### src/rtl/mips_instr_encoder.sv
// mips_instr_encoder
//   Turns a symbolic instruction (selector plus register/immediate fields)
//   into a 32-bit MIPS word and streams it into instruction memory.
//   Writes start at a base address that is latched when a run starts.
//   A single registered output stage sits between the input and output
//   handshakes. A run is framed by start and a one-cycle done pulse.
// Ports
//   clk, rst          single clock, synchronous active-high reset
//   start, base_addr  begin a run (IDLE only), first write address
//   in_valid/in_ready input handshake; in_last marks the final instruction
//   in_sel            instruction selector (0..24 legal, 25..31 illegal)
//   in_rs/rt/rd/shamt register and shift-amount fields
//   in_imm, in_target immediate/offset and jump target fields
//   out_valid/ready   IMEM write handshake
//   out_addr/out_data IMEM write address and encoded word
//   count             legal words accepted in this run
//   err               sticky illegal-selector flag, cleared on start
//   done              one-cycle pulse when the run has fully drained
module mips_instr_encoder #(
  parameter int ADDR_W    = 10,
  parameter int MAX_WORDS = 1024
) (
  input  logic              clk,
  input  logic              rst,
  input  logic              start,
  input  logic [ADDR_W-1:0] base_addr,
  input  logic              in_valid,
  output logic              in_ready,
  input  logic              in_last,
  input  logic [4:0]        in_sel,
  input  logic [4:0]        in_rs,
  input  logic [4:0]        in_rt,
  input  logic [4:0]        in_rd,
  input  logic [4:0]        in_shamt,
  input  logic [15:0]       in_imm,
  input  logic [25:0]       in_target,
  output logic              out_valid,
  input  logic              out_ready,
  output logic [ADDR_W-1:0] out_addr,
  output logic [31:0]       out_data,
  output logic [ADDR_W:0]   count,
  output logic              err,
  output logic              done
);

  localparam logic [1:0] IDLE  = 2'd0;
  localparam logic [1:0] RUN   = 2'd1;
  localparam logic [1:0] DRAIN = 2'd2;

  localparam logic [ADDR_W:0] MaxCnt = (ADDR_W+1)'(MAX_WORDS);

  logic [1:0]        state_q, state_d;
  logic [ADDR_W-1:0] base_q, base_d;
  logic [ADDR_W:0]   count_q, count_d;
  logic              err_q, err_d;
  logic              out_valid_q, out_valid_d;
  logic [ADDR_W-1:0] out_addr_q, out_addr_d;
  logic [31:0]       out_data_q, out_data_d;

  logic              accept;
  logic              legal;
  logic [31:0]       encoded;
  logic [ADDR_W:0]   count_inc;

  // Bubble-free input: a new word can enter whenever the output stage is
  // empty or is being emptied this very cycle.
  assign in_ready  = (state_q == RUN) && (!out_valid_q || out_ready);
  assign accept    = in_valid && in_ready;
  assign count_inc = count_q + 1'b1;

  assign out_valid = out_valid_q;
  assign out_addr  = out_addr_q;
  assign out_data  = out_data_q;
  assign count     = count_q;
  assign err       = err_q;
  // The run is over once DRAIN finds the output stage empty; the state
  // returns to IDLE on the same edge, so this is high for one cycle only.
  assign done      = (state_q == DRAIN) && !out_valid_q;

  // Selector to machine word. Shifts take no rs and the other R-types take
  // no shamt, so those fields are forced to zero rather than passed through.
  always_comb begin
    encoded = 32'h0;
    legal   = 1'b1;
    case (in_sel)
      5'd0:  encoded = {6'h00, in_rs, in_rt, in_rd, 5'd0, 6'h20};
      5'd1:  encoded = {6'h00, in_rs, in_rt, in_rd, 5'd0, 6'h21};
      5'd2:  encoded = {6'h00, in_rs, in_rt, in_rd, 5'd0, 6'h22};
      5'd3:  encoded = {6'h00, in_rs, in_rt, in_rd, 5'd0, 6'h23};
      5'd4:  encoded = {6'h00, in_rs, in_rt, in_rd, 5'd0, 6'h24};
      5'd5:  encoded = {6'h00, in_rs, in_rt, in_rd, 5'd0, 6'h25};
      5'd6:  encoded = {6'h00, in_rs, in_rt, in_rd, 5'd0, 6'h26};
      5'd7:  encoded = {6'h00, in_rs, in_rt, in_rd, 5'd0, 6'h27};
      5'd8:  encoded = {6'h00, in_rs, in_rt, in_rd, 5'd0, 6'h2A};
      5'd9:  encoded = {6'h00, in_rs, in_rt, in_rd, 5'd0, 6'h2B};
      5'd10: encoded = {6'h00, 5'd0, in_rt, in_rd, in_shamt, 6'h00};
      5'd11: encoded = {6'h00, 5'd0, in_rt, in_rd, in_shamt, 6'h02};
      5'd12: encoded = {6'h00, 5'd0, in_rt, in_rd, in_shamt, 6'h03};
      5'd13: encoded = {6'h09, in_rs, in_rt, in_imm};
      5'd14: encoded = {6'h0A, in_rs, in_rt, in_imm};
      5'd15: encoded = {6'h0B, in_rs, in_rt, in_imm};
      5'd16: encoded = {6'h0C, in_rs, in_rt, in_imm};
      5'd17: encoded = {6'h0D, in_rs, in_rt, in_imm};
      5'd18: encoded = {6'h0E, in_rs, in_rt, in_imm};
      5'd19: encoded = {6'h0F, 5'd0, in_rt, in_imm};
      5'd20: encoded = {6'h23, in_rs, in_rt, in_imm};
      5'd21: encoded = {6'h2B, in_rs, in_rt, in_imm};
      5'd22: encoded = {6'h04, in_rs, in_rt, in_imm};
      5'd23: encoded = {6'h05, in_rs, in_rt, in_imm};
      5'd24: encoded = {6'h02, in_target};
      default: legal = 1'b0;
    endcase
  end

  // Run control and output stage. A completed write empties the stage
  // unless a fresh word is loaded on the same cycle. Illegal selectors are
  // swallowed without a write but still honour in_last.
  always_comb begin
    state_d     = state_q;
    base_d      = base_q;
    count_d     = count_q;
    err_d       = err_q;
    out_valid_d = out_valid_q;
    out_addr_d  = out_addr_q;
    out_data_d  = out_data_q;
    if (out_valid_q && out_ready) out_valid_d = 1'b0;
    case (state_q)
      IDLE: begin
        if (start) begin
          state_d = RUN;
          base_d  = base_addr;
          count_d = '0;
          err_d   = 1'b0;
        end
      end
      RUN: begin
        if (accept) begin
          if (legal) begin
            out_valid_d = 1'b1;
            out_data_d  = encoded;
            out_addr_d  = base_q + count_q[ADDR_W-1:0];
            count_d     = count_inc;
          end else begin
            err_d = 1'b1;
          end
          if (in_last || (legal && count_inc == MaxCnt)) state_d = DRAIN;
        end
      end
      DRAIN: begin
        if (!out_valid_q) state_d = IDLE;
      end
      default: state_d = IDLE;
    endcase
  end

  always_ff @(posedge clk) begin
    if (rst) begin
      state_q     <= IDLE;
      base_q      <= '0;
      count_q     <= '0;
      err_q       <= 1'b0;
      out_valid_q <= 1'b0;
      out_addr_q  <= '0;
      out_data_q  <= '0;
    end else begin
      state_q     <= state_d;
      base_q      <= base_d;
      count_q     <= count_d;
      err_q       <= err_d;
      out_valid_q <= out_valid_d;
      out_addr_q  <= out_addr_d;
      out_data_q  <= out_data_d;
    end
  end

endmodule

### config.mk
export PLATFORM = ihp-sg13g2
export DESIGN_NAME = mips_instr_encoder
export DESIGN_NICKNAME = d
export VERILOG_FILES = /design/src/rtl/mips_instr_encoder.sv
export SDC_FILE = /design/constraint.sdc
export NUM_CORES = 1
export LEC_CHECK = 0
export BUFFER_PORTS_ARGS = -buffer_cell sg13g2_buf_2
export CORE_ASPECT_RATIO = 0.75
export CORE_MARGIN = 25
export CORE_UTILIZATION = 57
export CTS_CLUSTER_DIAMETER = 80
export DETAILED_ROUTE_END_ITERATION = 16
export PLACE_DENSITY = 0.87
export SLEW_MARGIN = 20
export SYNTH_ARGS = -nofsm -noshare
export SYNTH_HDL_FRONTEND = slang
export SYNTH_SLANG_ARGS = --single-unit
### constraint.sdc
create_clock -name clk -period 3.7 [get_ports clk]
set_clock_uncertainty 0.1 [all_clocks]
set_input_delay 0.185 -clock clk [delete_from_list [all_inputs] [get_ports clk]]
set_output_delay 0.185 -clock clk [all_outputs]
set_load 0.005 [all_outputs]
==> results.cfg <==
[outcome]
status = finished, violations left
violations = max-fanout violations

[pwr]
net-switching-power_uw = 359.9
ir_drop_uv = 2197
switching_share_pct = 19.94
p_clk_share_pct = 30.7
pwr-share-seq_pct = 56.8
power.density_nw_per_um2 = 180.2
leakagePower_uw = 0.2138
internal-power_uw = 1444
pwr-share-comb_pct = 12.5

[detailed_routing]
wl_mm = 20.42
via_per_inst = 5.873
first_pass_iters = 5
ant_nets = 0
wl_per_cell_um = 26.39
drt_iter0_markers = 473
drc = 0
via_count = 4546

[die]
ios = 140
initial_core_util_pct = 59.71
dieArea_um2 = 26910
nWellTaps = 0
fp-row-count = 25
core_area_um2 = 12340
die_y_um = 148.5
die_w_um = 181.3

[timing]
min_period_over_period_pct = 58.26
relSlewSlack_pct = 83.73
setup_viol = 0
worstMarginPinSlew_ps = 408.0
final-max-slew-violation-count = 0
hold_violations = 0
rsz0062_at_grt = no
drv_fanout = 1
finalSetupTns_ps = 0
max_freq_mhz = 463.9
period_needed_ps = 2156

[grt]
grt_pass1_vias = 4436
grt_usage_pct = 10.06
grtUsagemetal2_pct = 26.48
metal3_usage_pct = 14.52
globalRoute.totalOverflow = 0
use_metal4_pct = 0.8744
grt_max_degree = 17
busiest_layer = Metal2
antenna_found_initial = 0
grt_pass1_wl_mm = 30.83

[logic_synthesis]
ys_warn_count = 1
syn_area_um2 = 7366
yosys-top-cells-count = a21oi_1, nor2_1, dfrbpq_1, nand2_1, nor3_1
synth_area_leader_cell = dfrbpq_1
syn_inst = 504
synth_area_leaders = dfrbpq_1, a21oi_1, nor2_1
ys.flop_type = dfrbpq_1
synth.avg_cell_area_um2 = 14.62
ys_ff_latch = 66
synth_cell_type_count = 37
ys_seq_area_share_pct = 43.90
synth.top_cell.area_share_pct = 43.90
synth.most_common_cell = a21oi_1

[setup_path]
crit_fanout = 8
endpoint_kind = flip-flop
worstPathRequired_ps = 3810
crit_type = flip-flop to flip-flop
cp-start-kind = flip-flop
startpoint = state_q[0]
worstPathArrival_ps = 2260
worstReg2RegStart = state_q[0]

[cells_and_area]
syn_to_final_growth_pct = 35.94
num_antenna_cells = 0
layout.nets = 845
layout-drive-gt1-share_pct = 20.80
fin_cells = 774
final_core_util_pct = 81.16
design_area_um2 = 10010

[clock_network]
cts_buffers = 17
clk_pin_slew_ps = 30
postCtsSetupBuffers = 0
clk_latency_ps = 330
cts.sinks = 66
hold_buffers = 41
cts_tree = done
cts_resized = 0
cts_max_level = 4
cts_root_buf = buf_4
cts_max_path_buffers = 2

[job]
drv_cap = 0

[worst_hold_path]
min_path_type = input port to flip-flop
holdCritStartpoint = in_imm[13]

[placement]
placed_cell_area_um2 = 8876
io_buffers = 138
gp_congestion = 0.5622
placedCellCount = 702
place_hpwl_mm = 15.43
worst max-delay path: stages, from the launching register on:
cell and delay (ps):
dfrbpq_1 250, nor2b_2 190, and2_1 150, nand3_1 210, buf_1 180, buf_1 150
buf_1 180, a221oi_1 150, dlygate4sd3_1 430, nor3_1 50
cells in the final DEF, fill, tap and decap left out, types with 22 or more instances in the layout:
master	instances
buf_2	138
a21oi_1	76
nor2_1	67
dfrbpq_1	66
tiehi	66
nand2_1	59
buf_1	42
dlygate4sd3_1	41
inv_1	26
nor3_1	26
o21ai_1	25
a22oi_1	22
final timing paths:
kind | end | slack, ps | cells past startpoint
setup / recovery | out_data[4] | 1540 | 9
hold / removal | out_data[13] | 20 | 5
setup reg to reg | out_data[4] | 1540 | 9
hold reg to reg | out_addr[6] | 190 | 2
sequential cells by signal, indices dropped and copies added (netlist names):
signal,flops
out_addr,10
out_data,31
count,11
out_valid,1
base_q,10
err,1
state_q,2
cell type report:
cell class                      count  area, um^2
Clock inverter                     14       76.20
Timing Repair Buffer              221        2226
Fill cell                         510        2324
Sequential cell                    66        3233
Inverter                           13       72.58
Multi-Input combinational cell    376        3527
Tie cell                           67       486.3
Clock buffer                       17       391.9
per-stage QoR:
stage	power [uW]	setup WS (ps)	hold WS, ps
2_1_floorplan	1147	2253	180.9
3_3_place_gp	1214	2049	181.7
3_5_place_dp	1224	1943	186.1
4_1_cts	1801	1658	0.1574
5_1_grt	1865	1415	2.770
6_report	1804	1544	18.23
cells by family (layout without fill, tap and decap cells):
group | Yosys count | in the layout | synth area share [%]
DFF | 66 | 66 | 43.90
and+or+nand+nor | 211 | 211 | 23.92
AOI/OAI and AO/OA | 146 | 146 | 20.06
buffers and inverters | 60 | 265 | 8.030
muxes | 3 | 3 | 0.7390
xor gates and xnor gates | 16 | 16 | 3.153
other | 2 | 67 | 0.1971
power groups by stage:
| stage | clock network (uW) | registers (uW) | logic, uW |
|---|---|---|---|
| floorplan | 0 | 1030 | 121 |
| global placement | 0 | 1030 | 181 |
| detailed placement | 0 | 1030 | 190 |
| CTS | 559 | 1020 | 218 |
| global route | 592 | 1030 | 247 |
| finish | 554 | 1020 | 225 |
layer usage:
layer | routed length, um | share of wire [%]
Metal2 | 10690 | 52
Metal5 | 46 | 0.23
Metal3 | 8475 | 41
Metal4 | 1209 | 5.9
No activity file was read; power rests on OpenSTA's default activity.
